`config.mk`:
```
export PLATFORM = asap7
export DESIGN_NAME = dict_decompressor
export DESIGN_NICKNAME = d
export VERILOG_FILES = /design/src/rtl/dict_pkg.sv /design/src/rtl/byte_merge.sv /design/src/rtl/dict_decompressor.sv
export SDC_FILE = /design/constraint.sdc
export NUM_CORES = 1
export LEC_CHECK = 0
export BUFFER_PORTS_ARGS = -buffer_cell BUFx2_ASAP7_75t_R
export CAP_MARGIN = 20
export CORE_UTILIZATION = 57
export CORNER = WC
export DETAILED_ROUTE_END_ITERATION = 16
export PLACE_DENSITY = 0.76
export SYNTH_ARGS = -nofsm -noshare
export SYNTH_HDL_FRONTEND = slang
export SYNTH_HIERARCHICAL = 1
export SYNTH_MINIMUM_KEEP_SIZE = 0
export SYNTH_SLANG_ARGS = --single-unit
export TNS_END_PERCENT = 100
```
`constraint.sdc`:
```
# times in ps, capacitances in fF
create_clock -name i_clk -period 2410 [get_ports i_clk]
set_clock_uncertainty 5 [all_clocks]
set_input_delay 0 -clock i_clk [delete_from_list [all_inputs] [get_ports i_clk]]
set_output_delay 0 -clock i_clk [all_outputs]
set_load 1 [all_outputs]
```
`src/rtl/dict_pkg.sv`:
```
// Shared dictionary-coding definitions used by both the compressor and the decompressor.
// Holds the match-type encoding, default sizes and the matched-byte-count helper.
package dict_pkg;
  localparam int DICT_ENTRY_DEF = 16;
  localparam int DICT_WORD_DEF  = 32;

  typedef enum logic [1:0] {
    NO_MATCH   = 2'b00,
    MATCH2     = 2'b01,
    MATCH3     = 2'b10,
    MATCH_FULL = 2'b11
  } match_t;

  typedef enum logic {
    ST_RUN   = 1'b0,
    ST_FLUSH = 1'b1
  } dec_state_t;

  // Number of bytes sourced from the dictionary word for a given match type.
  function automatic int match_bytes(match_t t, int nbytes);
    case (t)
      MATCH_FULL: return nbytes;
      MATCH3:     return 3;
      MATCH2:     return 2;
      default:    return 0;
    endcase
  endfunction
endpackage

```
`src/rtl/byte_merge.sv`:
```
// Combinational byte selector: each byte lane takes either the dictionary word or the literal.
// align_i=0 anchors matched bytes at the MSB end, align_i=1 at the LSB end.
module byte_merge import dict_pkg::*; #(
  parameter int DICT_WORD = DICT_WORD_DEF
) (
  input  match_t               type_i,
  input  logic                 align_i,
  input  logic [DICT_WORD-1:0] dict_i,
  input  logic [DICT_WORD-1:0] lit_i,
  output logic [DICT_WORD-1:0] word_o
);
  localparam int NB = DICT_WORD / 8;

  int            nmatch;
  logic [NB-1:0] from_dict;

  assign nmatch = match_bytes(type_i, NB);

  for (genvar b = 0; b < NB; b++) begin : g_byte
    assign from_dict[b]     = align_i ? (b < nmatch) : (b >= NB - nmatch);
    assign word_o[b*8 +: 8] = from_dict[b] ? dict_i[b*8 +: 8] : lit_i[b*8 +: 8];
  end
endmodule

```
`src/rtl/dict_decompressor.sv`:
```
// Dictionary decompressor: merges dictionary bytes with literals, replays unmatched words into
// a circular dictionary, and supports a one-entry-per-cycle flush of the whole dictionary.
module dict_decompressor import dict_pkg::*; #(
  parameter  int DICT_ENTRY = DICT_ENTRY_DEF,
  parameter  int DICT_WORD  = DICT_WORD_DEF,
  localparam int LOC_W      = $clog2(DICT_ENTRY)
) (
  input  logic                 i_clk,
  input  logic                 i_reset,
  input  logic                 i_valid,
  output logic                 o_ready,
  input  logic [1:0]           i_type_matched,
  input  logic                 i_align,
  input  logic [LOC_W-1:0]     i_location,
  input  logic [DICT_WORD-1:0] i_literal,
  input  logic                 i_flush,
  output logic                 o_valid,
  input  logic                 i_ready,
  output logic [DICT_WORD-1:0] o_word
);
  localparam logic [LOC_W-1:0] LAST = LOC_W'(DICT_ENTRY - 1);

  dec_state_t           state_q;
  logic [DICT_WORD-1:0] dict_q [DICT_ENTRY];
  logic [LOC_W-1:0]     wr_ptr_q, wr_ptr_d, fcnt_q;
  logic                 vld_q;
  logic [DICT_WORD-1:0] word_q, word_d, rd_word;
  match_t               mtype;
  logic                 accept, dict_wr;

  assign mtype    = match_t'(i_type_matched);
  assign o_ready  = (state_q == ST_RUN) && (!vld_q || i_ready);
  assign accept   = i_valid && o_ready;
  assign dict_wr  = accept && (mtype != MATCH_FULL);
  assign wr_ptr_d = (wr_ptr_q == LAST) ? '0 : wr_ptr_q + 1'b1;
  assign o_valid  = vld_q;
  assign o_word   = word_q;

  // Locations beyond the last entry fall through the mux and read as zero.
  always_comb begin
    rd_word = '0;
    for (int e = 0; e < DICT_ENTRY; e++)
      if (i_location == LOC_W'(e)) rd_word = dict_q[e];
  end

  byte_merge #(.DICT_WORD(DICT_WORD)) u_merge (
    .type_i  (mtype),
    .align_i (i_align),
    .dict_i  (rd_word),
    .lit_i   (i_literal),
    .word_o  (word_d)
  );

  always_ff @(posedge i_clk or posedge i_reset) begin
    if (i_reset) begin
      state_q  <= ST_RUN;
      vld_q    <= 1'b0;
      word_q   <= '0;
      wr_ptr_q <= '0;
      fcnt_q   <= '0;
      for (int e = 0; e < DICT_ENTRY; e++) dict_q[e] <= '0;
    end else begin
      // Output register drains independently of the FSM state.
      if (accept) begin
        vld_q  <= 1'b1;
        word_q <= word_d;
      end else if (i_ready) begin
        vld_q  <= 1'b0;
      end

      case (state_q)
        ST_RUN: begin
          if (dict_wr) begin
            dict_q[wr_ptr_q] <= word_d;
            wr_ptr_q         <= wr_ptr_d;
          end
          if (i_flush) begin
            state_q <= ST_FLUSH;
            fcnt_q  <= '0;
          end
        end
        ST_FLUSH: begin
          dict_q[fcnt_q] <= '0;
          if (fcnt_q == LAST) begin
            state_q  <= ST_RUN;
            fcnt_q   <= '0;
            wr_ptr_q <= '0;
          end else begin
            fcnt_q <= fcnt_q + 1'b1;
          end
        end
        default: state_q <= ST_RUN;
      endcase
    end
  end
endmodule

```
Yosys cells after proc, flatten, opt, wreduce, memory -nomap -nowiden
Cells that the tools add are included.

word-level totals
  flip-flop bits (word level) = 554
  latch bits = 0
  RAM bits = 0
  bits in read-only memories = 0
  bits of input ports = 44
  logic and storage cells = 119
  memories kept = 0

cells by class
  add/sub/neg operators = 3
  $mul = 0
  div/mod/pow operators = 0
  magnitude comparators = 12
  equality and inequality tests = 24
  shift operators = 0
  muxes and demuxes = 44
  bitwise operators = 5
  reduce and logical (&&, ||, !) cells = 10

operators by type and width
  operator                                                                             number
  512-bit case mux with 2 select lines                                                 1
  32-bit 2-to-1 mux                                                                    18
  512-bit AND                                                                          1
  512-bit bitwise mux                                                                  1
  512-bit 2-to-1 mux                                                                   1
  512-bit NOT                                                                          1
  32-bit demux with 4-bit select                                                       2
  3-bit by 32-bit greater-or-equal comparator with 1-bit output, first input constant  2
  4-bit equality test, second input constant                                           10
  1-bit by 32-bit greater-or-equal comparator with 1-bit output, first input constant  1
  2-bit by 32-bit greater-or-equal comparator with 1-bit output, first input constant  1
  8-bit 2-to-1 mux                                                                     4
  4-bit 2-to-1 mux                                                                     5
  4-bit by 3-bit equality test with 1-bit output, second input constant                4
  4-bit case mux with 2 select lines                                                   2
  5-bit greater-or-equal comparator, second input constant                             2
  5-bit by 1-bit < comparator with 1-bit output, second input constant                 2
  4-bit NOT with 5-bit output                                                          2
  3-bit case mux with 3 select lines                                                   1
  4-bit by 1-bit adder with 4-bit output, second input constant                        2
  4-bit by 2-bit equality test with 1-bit output, second input constant                2
  1-bit 2-to-1 mux                                                                     8
  1-bit by 3-bit < comparator with 1-bit output, first input constant                  2
  2-bit by 3-bit < comparator with 1-bit output, first input constant                  2
  other kinds (14)                                                                     21

Logic depth before layout (Yosys ltp)
Gate-level depths: netlist of run 1.

  word-level depth = 21
  gate-level depth with buffers = 14
  depth with buffers taken out = 11

Modules after synthesis
Netlist of run 1, hierarchy kept.

by module, submodules not included
  module             times used  cells each  area an instance (um^2)  seq. area each (um^2)
  dict_decompressor  1           2709        410.923                  210.010
  byte_merge         1           102         10.206                   0.000

Worst setup path before layout of run 1
No wires, ideal clock.

  path type = flip-flop to flip-flop
  from = register dict_q[352] in the netlist's numbering
  to = register dict_q[288] in the netlist's numbering
  library setup time = 33.3 ps
  arrival time = 467.2 ps
  required time = 2371.7 ps
  path slack = 1904.5 ps
  cell stages (with the launch flop) = 12
  period minus slack after synthesis = 505.5 ps
  cell sequence = DFFASRHQNx1 > OR3x1 > OA211x2 > OA222x2 > NOR2x1 > OR4x1 > OA21x2 > INVx1 > OR5x1 > INVx1 > AO32x1 > BUFx2

between the ends
  longest elaborated chain between the ends = 16

ends and longest elaborated chain
  item                                  RTL line                 RTL
  start: declaration                    dict_decompressor.sv:24  logic [DICT_WORD-1:0] dict_q [DICT_ENTRY];
  start signal: indexed assignment      dict_decompressor.sv:74  dict_q[wr_ptr_q] <= word_d;
  32-bit 2-to-1 mux (12 in series)      dict_decompressor.sv:43  if (i_location == LOC_W'(e)) rd_word = dict_q[e];
  named net rd_word[0]                  dict_decompressor.sv:27  logic [DICT_WORD-1:0] word_q, word_d, rd_word;
  8-bit 2-to-1 mux                      byte_merge.sv:21         assign word_o[b*8 +: 8] = from_dict[b] ? dict_i[b*8 +: 8] : lit_i[b*8 +: 8];
  named net word_d[0]                   dict_decompressor.sv:27
  512-bit bitwise mux                   dict_decompressor.sv:74
  512-bit 2-to-1 mux                    dict_decompressor.sv:73  if (dict_wr) begin
  512-bit case mux with 2 select lines  dict_decompressor.sv:71  case (state_q)

The timed path passes the listed nets, and every way through them passes these cells. The select of a mux whose other input is x is not followed.
A chain may end at the register's enable or synchronous reset.

Worst setup path after layout of run 1
  from = register state_q
  to = register dict_q[20] in the netlist's numbering

between the ends
  longest elaborated chain between the ends = 5

ends and longest elaborated chain
  item                      RTL line                 RTL
  start: declaration        dict_decompressor.sv:23  dec_state_t state_q;
  start signal: assignment  dict_decompressor.sv:56  state_q <= ST_RUN;
  start signal: assignment  dict_decompressor.sv:78  state_q <= ST_FLUSH;
  start signal: assignment  dict_decompressor.sv:85  state_q <= ST_RUN;
  1-bit NOT                 -
  1-bit logical AND         dict_decompressor.sv:32  assign o_ready = (state_q == ST_RUN) && (!vld_q || i_ready);
  1-bit logical AND         dict_decompressor.sv:33  assign accept = i_valid && o_ready;
  1-bit logical AND         dict_decompressor.sv:34  assign dict_wr = accept && (mtype != MATCH_FULL);
  2-bit != test (no line)   -

Several ways; a longest one is shown, not always the timed one.

==> flow_summary.toml, run 1 <==
[die]
fp.dieArea_sq_um = 852
chipHeight_microns = 29.2
boundaryPins = 78
fp-row-count = 100
core_sq_um = 732
die-width_microns = 29.2
start_util = 0.575

[cts]
cts.htree.levels = 1
clkSinkCount = 554
postCtsHoldBufs = 36
cts_buffer_depth = 3
cts_setup_buffers = 0
cts_made_buffers = 31
cts_root_buf = "BUFx8"
clk_pin_slew_ps = 24
clock_latency_ps = 152
cts_tree = "built"

[sta]
hold_viol = 0
setup_viol = 0
drv_slew = 0
clock.fmax_mhz = 1100
fin_crit_ps = 907
worst_slew_pin_slew_ps = 274
fin_setup_tns_ps = 0
fin_crit_sh = 0.376
rsz0062_at_grt = "false"
slew_headroom = 0.144

[grt]
grt_overflow_total = 0
grt_pass1_vias = 26700
grt_max_degree = 90
grt_use_total = 0.159
grt_pass1_wl_microns = 16800

[worst_setup_path]
rrSetupSlack_ps = 1503
criticalPathCategory = "reg2reg"
path_delay_family = "compound AO/OA/AOI/OAI gates"
rr_startpoint = "state_q"
reg2reg_depth = 7
crit_start = "state_q"
path_depth = 7
critPathCapture = "dict_q[20]"
crit_top_cell = "BUFx2"
critPathLaunchType = "flip-flop"
worst_ep_required_time_ps = 2536
crit_buf_inv = 2
critPathMaxFanout = 60
worstPathCellList = "OA21x2, AND3x4, AND2x4, BUFx2, AOI21x1, BUFx2, AO32x1"
critPathArrivalTime_ps = 1033
slowest_stage = "DFFASRHQNx1"
r2r_end = "dict_q[20]"
critical-path-max-stage-delay_ps = 145
endpoint_kind = "flip-flop"

[placed_design]
io_buffers = 77
gp_congestion = 0.611
hpwl_microns = 6990
dp.cells = 3382

[layout]
final_cell_mix = "572 x INVx1, 554 x DFFASRHQNx1, 554 x TIEHIx1"
fillCellCount = 3647
layout-drive-gt1-share = 0.264
final_common_cell = "INVx1"
antenna_cells = 0
final_cells = 3473
fin_nets = 3244
area_delta_synth_final_pct = 6.60

[pwr]
power_density_nw_per_um2 = 992
p_seq_frac = 0.364
pwr-share-comb = 0.279
p_int_w = 0.000282
ir_worst_vdd_mv = 0.958
pwr-share-clk = 0.358
swShare = 0.357
leakagePower_nw = 4300
switchingPower_w = 0.000159

[synthesis]
synth_seq_cells = 554
synth_top_area_cell = "DFFASRHQNx1"
synth_area_leaders = "DFFASRHQNx1 50%, AO22x2 9.3%, INVx1 6.0%"
ys_async_sr_fraction = 1.00
seq_area_frac_synth = 0.499
synthCells = 2811
ys_warn_count = 33
synth_flop_cell = "DFFASRHQNx1"
synth_area_sq_um = 421
synth_cell_types = 46
avgSynthCellArea_sq_um = 0.150
yosys.area.top_type_share = 0.499

[status]
status = "complete, no violations"

[route]
drc_errors = 0
wire_per_inst_microns = 3.34
ant_nets = 0
drt_pass1_iterations = 4
drt_iter0_drc = 1066
vias_per_cell = 8.87
wirelength_microns = 11600
vias = 30800

[worst_hold_path]
worstHoldPathType = "in2reg"

[flow_run]
maxCapViolations = 0
[power groups by stage]
stage	clock network [W]	registers (W)	logic, W
2_1_floorplan	0	0.000163	0.000101
3_3_place_gp	0	0.000165	0.000120
3_5_place_dp	0	0.000165	0.000120
4_1_cts	0.000158	0.000162	0.000122
5_1_grt	0.000165	0.000163	0.000128
6_report	0.000159	0.000162	0.000124
[through the flow]
step | instance area [sq um] | total power [W] | setup WS (ps) | hold WS, ps | util
finish | 449 | 0.000445 | 1503 | 2.01 | 0.613
global route | 449 | 0.000456 | 1506 | 0.0622 | 0.613
CTS | 449 | 0.000442 | 1549 | 0.774 | 0.613
detailed placement | 433 | 0.000286 | 1562 | 20.8 | 0.592
global placement | 433 | 0.000284 | 1580 | 21.6 | 0.592
floorplan | 445 | 0.000264 | 1055 | -12.5 | -
[cell usage after synthesis, types with 2 or more instances]
master	n
AND4x1	7
AO22x2	269
AO32x1	106
AO21x2	2
AO221x1	4
OA222x2	27
AO21x1	189
INVx2	2
INVx1	573
XNOR2x2	2
BUFx2	226
INVx3	2
DFFASRHQNx1	554
OR3x1	49
OR2x2	29
AND3x1	10
AND3x2	7
OA22x2	39
OAI22x1	74
AND2x2	53
NAND2x1	22
BUFx6f	16
OA33x2	7
BUFx3	107
NOR2x2	2
AND3x4	3
OAI21x1	10
OA211x2	30
MAJx2	2
OR4x1	25
AO222x2	4
AOI21x1	23
OA21x2	157
NOR2x1	24
OR2x4	2
AO22x1	143
[cell families (layout without fill, tap and decap cells)]
kind of cell             after synthesis  count (layout)  share of synthesized area
XOR/XNOR                               2               2                   0.000762
buffers and inverters                929             787                      0.128
adder cells (fa/ha/maj)                2               2                   0.000623
flip-flops                           554             554                      0.499
other                                  1             554                   0.000104
AO/OA/AOI/OAI                       1086            1086                      0.319
AND/OR/NAND/NOR                      237             237                     0.0527
[cell type report]
class                      count  area (sq um)  share of cell area
clock buffer                  51          12.5              0.0279
tap                          251          7.32              0.0163
timing repair buffer         155          11.8              0.0262
sequential                   554           210               0.468
inverter                     577          25.4              0.0566
tie                          554          24.2              0.0540
multi-input combinational   1327           157               0.350
clock inverter                 4         0.612             0.00136
[worst min path at each step]
stage | startpoint | depth (start not counted) | slack (ps) | to
4_1_cts | i_flush | 8 | 0.8 | fcnt_q[0]
6_report | i_flush | 8 | 2 | fcnt_q[1]
5_1_grt | i_flush | 8 | 0.06 | fcnt_q[1]
2_1_floorplan | i_ready | 1 | -12 | o_valid
3_3_place_gp | i_ready | 2 | 22 | o_valid
3_5_place_dp | i_ready | 2 | 21 | o_valid
[worst reg2reg max path: stages, from the launching register on]
cell,delay (ps)
DFFASRHQNx1,145
OA21x2,106
AND3x4,85
AND2x4,92
BUFx2,158
AOI21x1,127
BUFx2,96
AO32x1,72
[routing by layer]
layer	track usage	vias to the layer above	routed length [microns]	part of all wire
M2	0.367	17000	3290	0.28
M7	0.000195	-	11	0.00095
M3	0.325	3485	5650	0.49
M1	-	9867	-	-
M4	0.0583	397	2270	0.20
M5	0.0329	24	375	0.032
M6	0.000288	12	21	0.0018
[sequential cells by signal, summed over array words and instances (netlist names)]
register  flops
dict_q      512
fcnt_q        4
o_valid       1
o_word       32
state_q       1
wr_ptr_q      4
(Power assumes the default switching activity.)
==> run 2, diff against run 1 <==
==> constraint.sdc (replaced) <==
# times in ps, capacitances in fF
create_clock -name i_clk -period 815 [get_ports i_clk]
set_clock_uncertainty 5 [all_clocks]
set_input_delay 0 -clock i_clk [delete_from_list [all_inputs] [get_ports i_clk]]
set_output_delay 0 -clock i_clk [all_outputs]
set_load 1 [all_outputs]
==> run 2 against run 1 <==
Worst hold slack improved by 1.6 ps; sequential share of layout area shrank 0.18 points; maximum frequency up 31%; global-route usage is 0.34 points higher; wire length increased by 2.0%; count of clock-buffer cells in the layout fell by 8; largest cell class unchanged; critical path depth is 1 lower.
==> flow_summary.toml, run 2 (synthesized netlist as in run 1, its figures left out) <==
[cts]
cts_buffer_depth = 3
clk_pin_slew_ps = 28
cts_made_buffers = 31
cts_tree = "built"
cts.htree.levels = 1
cts_root_buf = "BUFx8"
clkSinkCount = 554
clock_latency_ps = 154

[grt]
grt_overflow_total = 0
use_m2 = 0.382
grt-busiest-layer = "M2"
grt_max_degree = 76
grt_pass1_vias = 26900
use_m3 = 0.327
grt_use_total = 0.162
grt_pass1_wl_microns = 17100
use_m4 = 0.0589

[pwr]
ir_worst_vdd_mv = 2.55
power_density_nw_per_um2 = 2900
swShare = 0.368
pwr-share-comb = 0.279
switchingPower_w = 0.000480
pwr-share-clk = 0.355
leakagePower_nw = 4340
p_seq_frac = 0.366
p_int_w = 0.000821

[layout]
final_common_cell = "INVx1"
top_register = "dict_q"
final_cells = 3500
final_area_sq_um = 451
layout-drive-gt1-share = 0.271
antenna_cells = 0
area_delta_synth_final_pct = 7.02
final_cell_mix = "572 x INVx1, 554 x DFFASRHQNx1, 554 x TIEHIx1"
fin_nets = 3270
largest_reg_flops = 512

[die]
core_sq_um = 732
die-width_microns = 29.2
fp.dieArea_sq_um = 852
boundaryPins = 78
chipHeight_microns = 29.2
start_util = 0.575
fp-row-count = 100

[worst_setup_path]
worst_ep_required_time_ps = 943
criticalPathCategory = "reg2reg"
critPathMaxFanout = 43
critPathArrivalTime_ps = 818
critPathLaunchType = "flip-flop"
endpoint_kind = "flip-flop"
reg2reg_depth = 6

[sta]
slew_headroom = 0.158
fin_crit_ps = 690
rsz0062_at_grt = "false"
setup_viol = 0
fin_crit_sh = 0.847
worst_slew_pin_slew_ps = 270
clock.fmax_mhz = 1450
fin_setup_tns_ps = 0
hold_viol = 0
drv_slew = 0

[placed_design]
dpl_cell_area_sq_um = 435
io_buffers = 77
dp.cells = 3408
gp_congestion = 0.619
hpwl_microns = 7280

[route]
ant_nets = 0
vias_per_cell = 8.81
wire_per_inst_microns = 3.38
drt_pass1_iterations = 5
drt_iter0_drc = 1044
vias = 30800
wirelength_microns = 11800
drc_errors = 0

[flow_run]
maxCapViolations = 0

[status]
status = "complete, no violations"

[worst_hold_path]
whs_path_depth = 5
worstHoldPathType = "in2reg"
run 2: cell types whose count changed in the layout (fill, tap and decap cells not counted), moves of 3 or more:
cell   delta
INVx3     +5
BUFx2    +14
BUFx3     +4
BUFx8     -7
INVx5     +3
BUFx5     +4
run 2: worst paths after layout:
| kind | slack, ps | to | from |
|---|---|---|---|
| hold reg to reg | 95 | dict_q[27] | dict_q[27] |
| setup / recovery | 125 | dict_q[396] | state_q |
| min in group asynchronous | 24 | dict_q[433] | i_reset |
| hold / removal | 4 | dict_q[226] | i_literal[2] |
| max in group asynchronous | 648 | o_word[6] | i_reset |
| setup reg to reg | 125 | dict_q[396] | state_q |
run 2: layout make-up:
type / instances / area, sq um
Tie cell: 554 / 24.2
Fill cell: 3613 / 281
Sequential cell: 554 / 210
Clock buffer: 43 / 11.5
Multi-Input combinational cell: 1327 / 157
Clock inverter: 13 / 1.11
Inverter: 577 / 25.5
Tap cell: 251 / 7.32
Timing Repair Buffer: 181 / 14.0
run 2: stage by stage:
step,utilization,setup WS [ps],hold WS (ps),total power [W]
floorplan,-,146,-12.5,0.000772
global placement,0.595,129,20.9,0.000837
detailed placement,0.595,127,20.8,0.000841
CTS,0.616,148,0.0979,0.00130
global route,0.616,120,2.35,0.00134
finish,0.616,125,3.62,0.00131
run 2: layer usage:
metal,wire length [microns],up-vias
M7,1,-
M6,13,4
M5,388,14
M4,2420,354
M3,5710,3602
M2,3320,16900
M1,-,9920
run 2: power by group through the flow:
stage,registers (W),logic [W],clock network [W]
4_1_cts,0.000478,0.000357,0.000461
3_3_place_gp,0.000486,0.000351,0
3_5_place_dp,0.000487,0.000354,0
5_1_grt,0.000480,0.000376,0.000480
2_1_floorplan,0.000479,0.000292,0
6_report,0.000478,0.000364,0.000464
run 2: critical path, cell delays in order, from the launching register on:
cell         delay, ps
DFFASRHQNx1        144
OA21x2              63
AND3x4              64
AND2x4              87
AND3x4             105
NOR2x2             111
AO22x1              75
run 2: timing repair:
item | CTS | global route
hold buffers | 35 | 1
endpoints found under the hold margin | 449 | 6
setup buffers | 0 | 0
==> run 3, diff against run 2 <==
--- a/config.mk
+++ b/config.mk
@@ -7,10 +7,10 @@
 export LEC_CHECK = 0
 export BUFFER_PORTS_ARGS = -buffer_cell BUFx2_ASAP7_75t_R
 export CAP_MARGIN = 20
-export CORE_UTILIZATION = 57
+export CORE_UTILIZATION = 63
 export CORNER = WC
 export DETAILED_ROUTE_END_ITERATION = 16
-export PLACE_DENSITY = 0.76
+export PLACE_DENSITY = 0.79
 export SYNTH_ARGS = -nofsm -noshare
 export SYNTH_HDL_FRONTEND = slang
 export SYNTH_HIERARCHICAL = 1
==> constraint.sdc (replaced) <==
# times in ps, capacitances in fF
create_clock -name i_clk -period 640 [get_ports i_clk]
set_clock_uncertainty 5 [all_clocks]
set_input_delay 0 -clock i_clk [delete_from_list [all_inputs] [get_ports i_clk]]
set_output_delay 0 -clock i_clk [all_outputs]
set_load 1 [all_outputs]
==> run 3 against run 2 <==
Largest power group unchanged; maximum frequency rose by 15%; first-iteration DRC count rose by 0.57%; sequential power rose by 27%; sequential share of layout area fell by 0.52 points; non-clock buffer count rose by 58; critical path depth did not move; register-to-register slack got worse by 83 ps; worst hold slack improved by 2.8 ps; wire length fell by 3.4%.
==> flow_summary.toml, run 3 (synthesized netlist as in run 1, its figures left out) <==
[cts]
clk_pin_slew_ps = 24
postCtsHoldBufs = 57
clkSinkCount = 554
cts_root_buf = "BUFx8"
cts_setup_buffers = 0
clock_latency_ps = 157
cts_tree = "built"
cts_buffer_depth = 3
cts_made_buffers = 31
cts.htree.levels = 1

[route]
wire_per_inst_microns = 3.23
drt_iter0_drc = 1050
route.m4.wl_microns = 2400
ant_nets = 0
drc_errors = 0
wl_m3_microns = 5600
drt_pass1_iterations = 5
wirelength_microns = 11400
vias_per_cell = 8.70
vias = 30900
routedLengthm2_microns = 3110

[worst_setup_path]
critPathArrivalTime_ps = 713
critPathLaunchType = "flip-flop"
worstPathCellList = "OA21x2, AND3x4, AND2x4, BUFx3, XNOR2x2, AND2x2"
slowest_stage = "BUFx3"
worst_ep_required_time_ps = 755
criticalPathCategory = "reg2reg"
reg2reg_depth = 6
critical-path-max-stage-delay_ps = 143
endpoint_kind = "flip-flop"
critPathMaxFanout = 74

[placed_design]
hpwl_microns = 7150
dp.cells = 3431
io_buffers = 77
gp_congestion = 0.634
dp_slack_ps = 13.8

[layout]
layout-drive-gt1-share = 0.284
fillCellCount = 3270
fin_nets = 3328
antenna_cells = 0
final_cells = 3546
top_register = "dict_q"
area_delta_synth_final_pct = 8.24
final_common_cell = "INVx1"
final_cell_mix = "572 x INVx1, 554 x DFFASRHQNx1, 554 x TIEHIx1"
largest_reg_flops = 512

[die]
die-width_microns = 27.9
fp.dieArea_sq_um = 776
start_util = 0.636
fp-row-count = 95
boundaryPins = 78
core_sq_um = 662
chipHeight_microns = 27.9

[sta]
whs_ps = 6.46
slew_headroom = 0.0964
clock.fmax_mhz = 1670
setup_viol = 0
hold_viol = 0
drv_slew = 0
fin_setup_tns_ps = 0
fin_crit_ps = 598
rsz0062_at_grt = "false"
fin_crit_sh = 0.935
postLayoutSetupSlackWorst_ps = 41.7
worst_slew_pin_slew_ps = 289

[pwr]
switchingPower_w = 0.000605
power_density_nw_per_um2 = 3680
p_seq_frac = 0.361
pwr-share-clk = 0.356
ir_worst_vdd_mv = 3.31
swShare = 0.360
p_int_w = 0.00107
pwr-share-comb = 0.284
leakagePower_nw = 4450

[grt]
grt_pass1_vias = 27000
grt_pass1_wl_microns = 16700
grt_max_degree = 88
grt_use_total = 0.175
grt_overflow_total = 0

[flow_run]
maxCapViolations = 0

[status]
status = "complete, no violations"

[worst_hold_path]
whs_path_depth = 5
worstHoldPathType = "in2reg"
## run 3: metal layers
| layer | GRT usage | vias to the layer above | part of all wire |
|---|---|---|---|
| M7 | 0 | - | 0 |
| M4 | 0.0633 | 308 | 0.21 |
| M5 | 0.0275 | 14 | 0.027 |
| M6 | 0 | 0 | 0.0017 |
| M1 | - | 10000 | - |
| M3 | 0.362 | 3630 | 0.49 |
| M2 | 0.412 | 16900 | 0.27 |
## run 3: path summary, 6_finish.rpt
| check | from | end | slack [ps] |
|---|---|---|---|
| max in group asynchronous | i_reset | dict_q[451] | 476 |
| min in group asynchronous | i_reset | dict_q[343] | 21 |
| worst min-delay path | i_literal[2] | dict_q[34] | 6 |
| worst min register to register | dict_q[4] | dict_q[4] | 95 |
| worst max register to register | o_valid | wr_ptr_q[2] | 42 |
| worst max-delay path | o_valid | wr_ptr_q[2] | 42 |
## run 3: worst max-delay path: cells and delay by family (launching register included)
family	cells	cell delay, ps
XOR/XNOR	1	82
buffers and inverters	1	143
AO/OA/AOI/OAI	1	53
flip-flops	1	100
AND/OR/NAND/NOR	3	162
## run 3: final cells by class
| cell class | count | area (sq um) | area share |
|---|---|---|---|
| tap | 238 | 6.94 | 0.0152 |
| clock buffer | 50 | 12.2 | 0.0268 |
| multi-input combinational | 1327 | 157 | 0.345 |
| sequential | 554 | 210 | 0.461 |
| inverter | 577 | 25.7 | 0.0564 |
| tie | 554 | 24.2 | 0.0532 |
| timing repair buffer | 239 | 19.0 | 0.0417 |
| clock inverter | 7 | 0.627 | 0.00138 |
## run 3: power by group through the flow
stage                     clock network (W)  logic (W)  registers, W
final                              0.000597   0.000476      0.000605
after global routing               0.000616   0.000494      0.000608
after CTS                          0.000592   0.000468      0.000605
after detailed placement                  0   0.000457      0.000616
after global placement                    0   0.000452      0.000615
after floorplan                           0   0.000371      0.000610
## run 3: metrics by stage
step | util | cell area [sq um] | total power [W]
floorplan | - | 445 | 0.000981
global placement | 0.662 | 439 | 0.00107
detailed placement | 0.662 | 439 | 0.00107
CTS | 0.688 | 456 | 0.00166
global route | 0.688 | 456 | 0.00172
finish | 0.688 | 456 | 0.00168
